## config.mk

```make
export PLATFORM = ihp-sg13g2
export DESIGN_NAME = feistel_core_param_flat
export DESIGN_NICKNAME = d
export VERILOG_FILES = /design/src/rtl/feistel_core_param_if.sv /design/src/rtl/feistel_core_param.sv /design/src/flat_wrapper.sv
export SDC_FILE = /design/constraint.sdc
export NUM_CORES = 1
export LEC_CHECK = 0
export BUFFER_PORTS_ARGS = -buffer_cell sg13g2_buf_4
export CAP_MARGIN = 20
export CELL_PAD_IN_SITES_DETAIL_PLACEMENT = 0
export CELL_PAD_IN_SITES_GLOBAL_PLACEMENT = 1
export CORE_MARGIN = 20
export CORE_UTILIZATION = 52
export DETAILED_ROUTE_END_ITERATION = 8
export GPL_TIMING_DRIVEN = 0
export PLACE_DENSITY_LB_ADDON = 0.12
export SLEW_MARGIN = 20
export SYNTH_ARGS = -nofsm -noshare
export SYNTH_HDL_FRONTEND = slang
export SYNTH_SLANG_ARGS = --single-unit
```

## constraint.sdc

```tcl
create_clock -name clk -period 9.2 [get_ports clk]
set_input_delay 0 -clock clk [delete_from_list [all_inputs] [get_ports clk]]
set_output_delay 0 -clock clk [all_outputs]
set_load 0.005 [all_outputs]
```

## src/rtl/feistel_core_param_if.sv

```systemverilog
// Handshake and data bundle between a Feistel core and its requester.
// The master drives requests and the slave (the core) returns status and results.
interface feistel_core_param_if #(
  parameter int WIDTH = 128
);
  logic             start;
  logic             mode;
  logic [WIDTH-1:0] plaintext;
  logic [WIDTH-1:0] key_in;
  logic             ready;
  logic [4:0]       counter_machine;
  logic [WIDTH-1:0] cirphertext;
  logic             done;

  modport master (
    output start, mode, plaintext, key_in,
    input  ready, counter_machine, cirphertext, done
  );

  modport slave (
    input  start, mode, plaintext, key_in,
    output ready, counter_machine, cirphertext, done
  );
endinterface

```

## src/rtl/feistel_core_param.sv

```systemverilog
// Iterative Feistel cipher core: one round per clock, key schedule by key rotation.
// Decryption reuses the same datapath with the round keys applied in reverse order.
module feistel_core_param #(
  parameter int WIDTH  = 128,
  parameter int ROUNDS = 16
) (
  input  logic                 clk,
  input  logic                 rst,
  feistel_core_param_if.slave  bus
);
  localparam int HALF = WIDTH / 2;

  typedef enum logic [1:0] {
    ST_IDLE  = 2'd0,
    ST_ROUND = 2'd1,
    ST_DONE  = 2'd2
  } state_t;

  state_t           state_q, state_d;
  logic [4:0]       cnt_q, cnt_d;
  logic [HALF-1:0]  l_q, l_d;
  logic [HALF-1:0]  r_q, r_d;
  logic [WIDTH-1:0] key_q, key_d;
  logic             mode_q, mode_d;
  logic [WIDTH-1:0] ct_q, ct_d;
  logic             done_q, done_d;
  logic             ready_q, ready_d;
  logic [4:0]       rnd_s;
  logic [HALF-1:0]  f_s;

  // Rotate the full key left by n and keep its low half.
  function automatic logic [HALF-1:0] round_key(input logic [WIDTH-1:0] k, input logic [4:0] n);
    int unsigned s;
    s = 32'(n) % WIDTH;
    return HALF'((k << s) | (k >> (WIDTH - s)));
  endfunction

  // Round function: rotate (R xor K) left by 3 within the half, then add K modulo 2^HALF.
  function automatic logic [HALF-1:0] feistel_f(input logic [HALF-1:0] r, input logic [HALF-1:0] k);
    logic [HALF-1:0] x;
    x = r ^ k;
    return {x[HALF-4:0], x[HALF-1:HALF-3]} + k;
  endfunction

  assign rnd_s = mode_q ? (5'(ROUNDS - 1) - cnt_q) : cnt_q;
  assign f_s   = feistel_f(r_q, round_key(key_q, rnd_s));

  // Next-state and datapath update for the IDLE/ROUND/DONE sequencer.
  always_comb begin
    state_d = state_q;
    cnt_d   = cnt_q;
    l_d     = l_q;
    r_d     = r_q;
    key_d   = key_q;
    mode_d  = mode_q;
    ct_d    = ct_q;
    done_d  = 1'b0;
    ready_d = ready_q;
    case (state_q)
      ST_IDLE, ST_DONE: begin
        if (bus.start && ready_q) begin
          l_d     = bus.plaintext[WIDTH-1:HALF];
          r_d     = bus.plaintext[HALF-1:0];
          key_d   = bus.key_in;
          mode_d  = bus.mode;
          cnt_d   = 5'd0;
          state_d = ST_ROUND;
          ready_d = 1'b0;
        end else begin
          state_d = ST_IDLE;
          ready_d = 1'b1;
        end
      end
      ST_ROUND: begin
        l_d   = r_q;
        r_d   = l_q ^ f_s;
        cnt_d = cnt_q + 5'd1;
        if (cnt_q == 5'(ROUNDS - 1)) begin
          // Halves are swapped back so decryption is the same datapath run in reverse key order.
          ct_d    = {l_q ^ f_s, r_q};
          done_d  = 1'b1;
          state_d = ST_DONE;
          ready_d = 1'b1;
        end else begin
          state_d = ST_ROUND;
          ready_d = 1'b0;
        end
      end
      default: begin
        state_d = ST_IDLE;
        ready_d = 1'b1;
      end
    endcase
  end

  // State register with asynchronous reset to an idle, cleared core.
  always_ff @(posedge clk or posedge rst) begin
    if (rst) begin
      state_q <= ST_IDLE;
      cnt_q   <= 5'd0;
      l_q     <= '0;
      r_q     <= '0;
      key_q   <= '0;
      mode_q  <= 1'b0;
      ct_q    <= '0;
      done_q  <= 1'b0;
      ready_q <= 1'b1;
    end else begin
      state_q <= state_d;
      cnt_q   <= cnt_d;
      l_q     <= l_d;
      r_q     <= r_d;
      key_q   <= key_d;
      mode_q  <= mode_d;
      ct_q    <= ct_d;
      done_q  <= done_d;
      ready_q <= ready_d;
    end
  end

  assign bus.ready           = ready_q;
  assign bus.counter_machine = cnt_q;
  assign bus.cirphertext     = ct_q;
  assign bus.done            = done_q;
endmodule

```

## src/flat_wrapper.sv

```systemverilog
// flat-port wrapper written by rule: the top's interface ports become plain ports
module feistel_core_param_flat 
#(
  parameter int WIDTH  = 128,
  parameter int ROUNDS = 16
)
  (clk, rst, bus_start, bus_mode, bus_plaintext, bus_key_in, bus_ready, bus_counter_machine, bus_cirphertext, bus_done);
  feistel_core_param_if #(.WIDTH(WIDTH)) bus_i ();
  input  logic clk;
  input  logic rst;
  input wire logic [$bits(bus_i.start)-1:0] bus_start;
  input wire logic [$bits(bus_i.mode)-1:0] bus_mode;
  input wire logic [$bits(bus_i.plaintext)-1:0] bus_plaintext;
  input wire logic [$bits(bus_i.key_in)-1:0] bus_key_in;
  output wire logic [$bits(bus_i.ready)-1:0] bus_ready;
  output wire logic [$bits(bus_i.counter_machine)-1:0] bus_counter_machine;
  output wire logic [$bits(bus_i.cirphertext)-1:0] bus_cirphertext;
  output wire logic [$bits(bus_i.done)-1:0] bus_done;
  assign bus_i.start = bus_start;
  assign bus_i.mode = bus_mode;
  assign bus_i.plaintext = bus_plaintext;
  assign bus_i.key_in = bus_key_in;
  assign bus_ready = bus_i.ready;
  assign bus_counter_machine = bus_i.counter_machine;
  assign bus_cirphertext = bus_i.cirphertext;
  assign bus_done = bus_i.done;
  feistel_core_param #(.WIDTH(WIDTH), .ROUNDS(ROUNDS)) u_core (.clk(clk), .rst(rst), .bus(bus_i));
endmodule
```

==> impl_metrics.yaml, run 1 <==
final_layout:
  layoutNonFillerInstCount: 4343
  drive_gt1_share_pct: 14.0
  fin_nets: 4602
  finish.utilization_pct: 66.1
  fin_area_um2: 66000
  syn2layout_area_growth_pct: 25.0
  nFillCells: 4839
  diodes: 0
place:
  gp_congestion: 0.561
  placed_cells: 4066
  hpwl_um: 139000
  place_area_um2: 59800
  port_buffers: 361
setup_path:
  rrSetupSlack_ps: 2800
  cp_num_buf_inv: 10
  worstReg2RegEnd: "u_core.r_q[60]$_DFFE_PP0P_"
  cp-start-kind: "flop"
  r2r_cells: 28
  end_kind: "flop"
  arrival_ps: 6570
  critPathTopFamily: "buffers and inverters"
  cp_max_fo: 8
  crit_type: "flop to flop"
  cpPeakStageDelay_ps: 620
  reg2reg_from: "u_core.mode_q$_DFFE_PP0P_"
  cp.required_ps: 9370
  critical-path-slowest-cell: "nand4_1"
drt:
  wl_per_cell_um: 39.0
  drt_first_pass_iters: 5
  via_per_inst: 6.86
  drt_iter0_markers: 2178
  num_vias: 29800
  wirelength_um: 169000
  drc: 0
  ant_nets: 0
floorplan:
  initial_utilization_pct: 52.9
  ios: 395
  core_area_um2: 99800
  die_w_um: 359
  die-area_um2: 129000
  tapCellCount: 0
  die_h_um: 359
  num_rows: 83
global_routing:
  use_metal4_pct: 1.77
  grt_pass1_wl_um: 239000
  antenna_found_initial: 1
  grt_overflow: 0
  use_metal3_pct: 27.3
  grt_pass1_vias: 29200
  busiest_layer: "Metal2"
  grt_max_degree: 9
  grt.total_usage_pct: 16.6
  use_metal2_pct: 38.5
sta:
  drv_slew: 0
  fin_setup_tns_ps: 0
  setup_viol: 0
  relSlewSlack_pct: 70.5
  clock_skew_ps: 17.1
  max_freq_ghz: 0.156
  hold_viol_final: 0
  period_needed_ps: 6400
  rsz0062_at_grt: "no"
  tightest_slew_ps: 739
  finalCritPeriodShare_pct: 69.5
  drv_fanout: 0
clocking:
  htreeDepth: 3
  cts_buffers: 54
  clkTransAtPathRegs_ps: 30
  cts_tree: "done"
  cts_max_path_buffers: 3
  numClockSinks: 360
  cts.hold.buffers_added: 220
  cts_setup_buffers: 0
  clkLatencyLatePin_ps: 300
  cts_resized: 0
  root_buffer: "buf_16"
synthesis:
  ys_warn_count: 1
  yosysMostFrequentCell: "dfrbpq_1"
  yosysUniqueCellTypes: 38
  syn_area_um2: 52800
  synth_top_area_share_pct: 33.4
  synth.cells.most_frequent: "dfrbpq_1 (360), nand2_1 (327), mux2_1 (326)"
  seq_area_frac_synth_pct: 33.4
  synth_top_cell_by_area: "dfrbpq_1"
  synthTopCellsByArea: "dfrbpq_1 (33%), mux2_1 (11%), mux4_1 (6.3%)"
  syn-instance-count: 3460
  ys.flop_type: "dfrbpq_1"
  synth_seq_cells: 360
  synth_nets: 3720
  avgSynthCellArea_um2: 15.3
worst_hold_path:
  hp-class: "input port to flop"
  holdPathStages: 5
  holdPathEnd: "u_core.r_q[8]$_DFFE_PP0P_"
  hp-start: "bus_plaintext[8]"
flow_run:
  drv_cap: 0
run_status:
  status: "completed"
## stage by stage
stage          hold slack (ps)  setup WS (ps)
2_1_floorplan             95.6           2930
3_3_place_gp               162            497
3_5_place_dp               162           2960
4_1_cts                   9.20           2910
5_1_grt                   18.1           2560
6_report                  41.7           2800
## metal layers
| layer | vias up | part of all wire (%) | wire length (µm) |
|---|---|---|---|
| Metal1 | 14000 | - | - |
| Metal2 | 14200 | 45 | 77000 |
| Metal3 | 1603 | 46 | 78000 |
| Metal4 | 50 | 8.2 | 13900 |
| Metal5 | - | 0.31 | 524 |
## worst max path at each step
stage	start	endpoint	slack (ps)	cells after the start
finish	u_core.mode_q$_DFFE_PP0P_	u_core.r_q[60]$_DFFE_PP0P_	2800	28
global route	u_core.mode_q$_DFFE_PP0P_	u_core.r_q[60]$_DFFE_PP0P_	2560	28
CTS	u_core.mode_q$_DFFE_PP0P_	u_core.r_q[60]$_DFFE_PP0P_	2910	28
detailed placement	u_core.mode_q$_DFFE_PP0P_	u_core.r_q[60]$_DFFE_PP0P_	2960	28
global placement	rst	u_core.key_q[58]$_DFFE_PP0P_	500	2
floorplan	rst	u_core.bus.cirphertext[0]$_DFFE_PP0P_	2930	1
## placed cells by master, fill, tap and decap left out, types with 48 or more instances in the layout
| cell | synthesis | final |
|---|---|---|
| buf_16 | 11 | 68 |
| buf_2 | 68 | 68 |
| a22oi_1 | 50 | 50 |
| xor2_1 | 93 | 93 |
| o21ai_1 | 283 | 283 |
| a21o_1 | 55 | 55 |
| a21oi_1 | 264 | 264 |
| mux4_1 | 87 | 87 |
| nor2b_1 | 50 | 50 |
| nand2_1 | 327 | 327 |
| buf_1 | 309 | 554 |
| inv_1 | 95 | 95 |
| dfrbpq_1 | 360 | 360 |
| nor2_1 | 303 | 303 |
| nand2b_1 | 48 | 48 |
| mux2_1 | 326 | 326 |
| xnor2_1 | 152 | 152 |
| buf_4 | 33 | 394 |
| and2_1 | 144 | 144 |
| dlygate4sd3_1 | 0 | 220 |
| nand3_1 | 91 | 91 |
## worst min-delay path: cells and delay by family
kind | cells | cell delay [ps]
and+or+nand+nor | 2 | 80
AOI/OAI and AO/OA | 2 | 140
buffers and inverters | 1 | 60
## final cells by class
| cell class | instances | area (µm²) | area share [%] |
|---|---|---|---|
| Inverter | 96 | 528 | 0.800 |
| Sequential cell | 360 | 17600 | 26.7 |
| Clock buffer | 57 | 2590 | 3.92 |
| Multi-Input combinational cell | 2550 | 30000 | 45.5 |
| Buffer | 454 | 4620 | 6.99 |
| Timing Repair Buffer | 826 | 10600 | 16.1 |
## flip-flops by register name (all words and copies together) (netlist names), 5 cells and up
signal and cells:
u_core.l_q 64, u_core.key_q 95, u_core.bus.cirphertext 128, u_core.bus.counter_machine 5
u_core.r_q 64
## cell families after synthesis
| logic type | share of synthesized area, % |
|---|---|
| muxes | 17.5 |
| and+or+nand+nor | 19.5 |
| buffers and inverters | 9.74 |
| AOI/OAI and AO/OA | 13.2 |
| DFF | 33.4 |
| xor gates and xnor gates | 6.73 |
Power of run 1 is not shown: default switching activity piles up to over one toggle a cycle in this logic, so the estimate is an artifact.
==> inputs of run 2 (changes only) <==
ABC_AREA = 1   (was unset)
CORE_UTILIZATION = 41   (was 52)
clock period = 5.84 ns   (was 9.2 ns; I/O delays follow)
==> run 2 against run 1 <==
  * Count of clock-buffer cells in the layout is 1 higher
  * Via count decreased by 11%
  * Global-route usage down 3.0 points
  * Cell area shrank 10%
  * Hold slack improved by 29 ps
  * Worst setup slack worse by 2500 ps
  * Critical endpoint is now u_core.r_q[61]$_DFFE_PP0P_
  * Wire length shrank 12%
  * Largest cell class unchanged
==> impl_metrics.yaml, run 2 <==
run_status:
  status: "completed"
synthesis:
  synth_top_cell_by_area: "dfrbpq_1"
  synthTopCellsByArea: "dfrbpq_1 (39%), nand2_1 (10%), o21ai_1 (7.3%)"
  seq_area_frac_synth_pct: 38.7
  yosysMostFrequentCell: "nand2_1"
  synth_seq_cells: 361
  synth.cells.most_frequent: "nand2_1 (646), inv_1 (412), o21ai_1 (370)"
  avgSynthCellArea_um2: 13.2
  yosysUniqueCellTypes: 34
  synth_nets: 3730
  ys_warn_count: 1
  syn_area_um2: 45700
  synth_top_area_share_pct: 38.7
  ys.flop_type: "dfrbpq_1"
  syn-instance-count: 3470
worst_hold_path:
  hp-class: "input port to flop"
  holdPathStages: 4
  hp-start: "bus_plaintext[61]"
drt:
  wirelength_um: 149000
  wl_per_cell_um: 34.1
  drc: 0
  ant_nets: 0
  via_per_inst: 6.09
  num_vias: 26600
  drt_first_pass_iters: 5
  drt_iter0_markers: 1615
setup_path:
  critical-path-slowest-cell: "dfrbpq_1"
  cpPeakStageDelay_ps: 220
  cp_max_fo: 8
  r2r_cells: 57
  end_kind: "flop"
  cp.required_ps: 6010
  setup.worst_path.start: "u_core.bus.counter_machine[0]$_DFFE_PP0P_"
  reg2reg_from: "u_core.bus.counter_machine[0]$_DFFE_PP0P_"
  path_common_cell: "nand2_2"
  arrival_ps: 5680
  cp-start-kind: "flop"
  crit_type: "flop to flop"
flow_run:
  drv_cap: 0
sta:
  hold_viol_final: 0
  relSlewSlack_pct: 78.7
  layout_setup_ws_ps: 325
  tightest_slew_ps: 535
  drv_fanout: 0
  drv_slew: 0
  setup_viol: 0
  max_freq_ghz: 0.181
  period_needed_ps: 5510
  clock_skew_ps: 13.7
  finalCritPeriodShare_pct: 94.4
clocking:
  cts_buffers: 55
  cts_max_path_buffers: 3
  clkTransAtPathRegs_ps: 30
  cts_tree: "done"
  clkLatencyLatePin_ps: 300
  numClockSinks: 361
  root_buffer: "buf_16"
  htreeDepth: 3
floorplan:
  ios: 395
  tapCellCount: 0
  initial_utilization_pct: 41.7
  die_w_um: 374
  die-area_um2: 140000
  num_rows: 87
  die_h_um: 374
  core_area_um2: 110000
global_routing:
  grt_pass1_wl_um: 213000
  grt_overflow: 0
  antenna_found_initial: 2
  grt.total_usage_pct: 13.6
  grt_pass1_vias: 27500
  grt_max_degree: 9
place:
  hpwl_um: 124000
  pre_cts_slack_ps: -289
  gp_congestion: 0.541
  port_buffers: 362
final_layout:
  layout_commonest_cell: "nand2_1"
  mostFrequentLayoutCells: "nand2_1 (646), inv_1 (412), buf_1 (400)"
  syn2layout_area_growth_pct: 29.4
  nFillCells: 6349
  drive_gt1_share_pct: 14.5
  fin_nets: 4630
  largest_register_ffs: 128
  diodes: 0
[run 2: cell types whose count changed in the layout (fill, tap and decap cells not counted), moves of 63 or more]
| cell | change |
|---|---|
| and2_1 | -115 |
| buf_1 | -154 |
| mux2_1 | -249 |
| nand2_1 | +319 |
| inv_1 | +317 |
| nand2_2 | +96 |
| o21ai_1 | +87 |
| nand3_1 | +102 |
| mux4_1 | -87 |
| xor2_1 | -63 |
[run 2: final cells by class]
cell class | instances | area, µm² | share of cell area (%)
Clock inverter | 1 | 5.44 | 0.00921
Multi-Input combinational cell | 2469 | 23300 | 39.4
Clock buffer | 58 | 2630 | 4.45
Timing Repair Buffer | 843 | 10800 | 18.2
Buffer | 221 | 2410 | 4.08
Sequential cell | 361 | 17700 | 29.9
Inverter | 419 | 2320 | 3.92
[run 2: metrics by stage]
stage | TNS (ps) | instance area (µm²) | hold WS (ps) | instances | util (%)
floorplan | 0 | 45700 | 114 | 3470 | -
global placement | 0 | 51000 | 180 | 3832 | 46.5
detailed placement | -3160 | 52800 | 180 | 4082 | 48.1
CTS | 0 | 59100 | 3.30 | 4365 | 53.8
global route | -12.6 | 59100 | 20.7 | 4372 | 53.9
finish | 0 | 59100 | 71.1 | 4372 | 53.9
[run 2: critical path, delay by kind of cell, from the launching register on]
family | cells | cell delay (ps)
multiplexers | 1 | 150
flip-flops | 1 | 220
AO/OA/AOI/OAI | 2 | 200
AND/OR/NAND/NOR | 34 | 2320
buffers and inverters | 17 | 2050
XOR/XNOR | 3 | 420
[run 2: repair_timing]
item / 4_1_cts / 5_1_grt
hold buffers: 222 / 0
hold endpoints to repair: 222 / 0
setup buffers: 2 / 7
pin swaps: 1 / 5
setup endpoints to repair: 30 / 39
resized for setup: 2 / 3
[run 2: final timing paths]
kind | end | slack, ps
max in group asynchronous | u_core.bus.cirphertext[82]$_DFFE_PP0P_ | 4380
worst min register to register | u_core.r_q[36]$_DFFE_PP0P_ | 290
worst max register to register | u_core.r_q[61]$_DFFE_PP0P_ | 330
worst min-delay path | u_core.r_q[61]$_DFFE_PP0P_ | 70
worst max-delay path | u_core.r_q[61]$_DFFE_PP0P_ | 330
min in group asynchronous | u_core.l_q[45]$_DFFE_PP0P_ | 370
[run 2: kinds of logic (layout without fill, tap and decap cells)]
logic type	after synthesis	count (layout)	synth area share, %
AO/OA/AOI/OAI	773	773	16.8
XOR/XNOR	172	172	5.46
buffers and inverters	640	1542	10.3
flip-flops	361	361	38.7
multiplexers	77	77	3.06
AND/OR/NAND/NOR	1447	1447	25.7
[run 2: per-layer routing]
layer,share of wire (%),GRT usage [%],wire (µm),vias up
Metal5,0.26,0.0147,387,-
Metal4,4.2,0.254,6250,27
Metal3,48,23.8,72000,747
Metal2,47,30.9,70200,12400
Metal1,-,-,-,13400
Power of run 2 is left out for the same reason.
==> inputs of run 3 (changes only) <==
ABC_AREA = unset   (was 1)
CORE_UTILIZATION = 43   (was 41)
==> run 3 against run 2 <==
  * Die area up 9.1%
  * Critical path type unchanged
  * Cell count down 0.46%
  * Core utilization up 0.50 points
  * Worst setup slack worse by 56 ps
  * Highest routed layer unchanged
  * Non-clock buffer count up 225
  * First-iteration DRC count up 22%
  * Wire length up 17%
==> impl_metrics.yaml, run 3 (synthesis gave the netlist of run 1 again) <==
floorplan:
  tapCellCount: 0
  die_h_um: 391
  core_area_um2: 122000
  num_rows: 92
  die-area_um2: 152000
  ios: 395
  die_w_um: 391
  initial_utilization_pct: 43.4
setup_path:
  cp.required_ps: 6010
  path_common_cell: "buf_2"
  cp_max_fo: 8
  cpPeakStageDelay_ps: 270
  arrival_ps: 5740
  setup.worst_path.start: "u_core.mode_q$_DFFE_PP0P_"
  end_kind: "flop"
  cp-start-kind: "flop"
  critical-path-slowest-cell: "mux2_1"
  crit_type: "flop to flop"
  reg2reg_from: "u_core.mode_q$_DFFE_PP0P_"
final_layout:
  largest_register_ffs: 128
  fin_nets: 4611
  layout_commonest_cell: "buf_1"
  diodes: 0
  fin_area_um2: 66200
  drive_gt1_share_pct: 14.4
  mostFrequentLayoutCells: "buf_1 (545), buf_4 (395), dfrbpq_1 (360)"
  syn2layout_area_growth_pct: 25.3
sta:
  clock_skew_ps: 13.5
  layout_setup_ws_ps: 269
  max_freq_ghz: 0.180
  finalCritPeriodShare_pct: 95.4
  drv_fanout: 0
  tightest_slew_ps: 546
  drv_slew: 0
  setup_viol: 0
  hold_viol_final: 0
  period_needed_ps: 5570
  relSlewSlack_pct: 78.2
place:
  port_buffers: 361
  pre_cts_slack_ps: -594
  place_area_um2: 59800
  gp_congestion: 0.538
  hpwl_um: 144000
global_routing:
  antenna_found_initial: 2
  grt.total_usage_pct: 14.4
  grt_max_degree: 9
  grt_overflow: 0
  grt_pass1_wl_um: 245000
  grt_pass1_vias: 29100
drt:
  ant_nets: 0
  wl_per_cell_um: 40.1
  drc: 0
  drt_iter0_markers: 1973
  wirelength_um: 175000
  drt_first_pass_iters: 5
  num_vias: 28800
  via_per_inst: 6.63
worst_hold_path:
  hp-class: "input port to flop"
  hp-start: "bus_key_in[112]"
clocking:
  clkLatencyLatePin_ps: 300
  clkTransAtPathRegs_ps: 20
  numClockSinks: 360
  htreeDepth: 3
  cts_max_path_buffers: 3
  cts_buffers: 54
  cts_tree: "done"
  root_buffer: "buf_16"
run_status:
  status: "completed"
flow_run:
  drv_cap: 0
==> run 3: final cells by class <==
type	instances	area (µm²)
Buffer	454	4620
Sequential cell	360	17600
Timing Repair Buffer	835	10800
Multi-Input combinational cell	2550	30100
Inverter	96	530
Clock buffer	57	2590
Fill cell	6806	55500
==> run 3: path summary, 6_finish.rpt <==
kind | to | slack (ps) | cells after the start
worst min-delay path | u_core.key_q[112]$_DFFE_PP0P_ | 250 | 4
worst max register to register | u_core.r_q[60]$_DFFE_PP0P_ | 270 | 31
max in group asynchronous | u_core.bus.cirphertext[50]$_DFFE_PP0P_ | 4600 | 6
worst max-delay path | u_core.r_q[60]$_DFFE_PP0P_ | 270 | 31
worst min register to register | u_core.bus.cirphertext[112]$_DFFE_PP0P_ | 280 | 2
min in group asynchronous | u_core.r_q[16]$_DFFE_PP0P_ | 330 | 3
==> run 3: per-layer routing <==
layer | GRT usage, % | up-vias | wire, µm
Metal1 | - | 14000 | -
Metal2 | 33.8 | 13900 | 83400
Metal3 | 24.1 | 966 | 80600
Metal4 | 0.754 | 23 | 10200
Metal5 | 0 | - | 225
==> run 3: worst max-delay path, delay by kind of cell, from the launching register on <==
| family | cells | cell delay [ps] |
|---|---|---|
| simple gates | 6 | 1020 |
| buf+inv | 14 | 2310 |
| compound gates | 7 | 1120 |
| mux | 2 | 390 |
| flops | 1 | 210 |
| xor+xnor | 2 | 360 |
==> run 3: what timing repair did <==
| item | CTS | global route |
|---|---|---|
| resized for setup | 2 | 11 |
| pin swaps | 1 | 4 |
| setup buffers | 3 | 4 |
| endpoints found under the setup margin | 31 | 20 |
| endpoints found under the hold margin | 224 | 0 |
| hold buffers | 224 | 0 |
==> run 3: stage by stage <==
stage	TNS (ps)	util [%]	instances	hold WS (ps)
global route	-42.8	54.4	4352	202
global placement	0	47.7	3821	162
detailed placement	-8160	49.2	4064	163
CTS	0	54.3	4348	189
finish	0	54.4	4352	251
floorplan	0	-	3460	95.6
Power of run 3 is left out for the same reason.
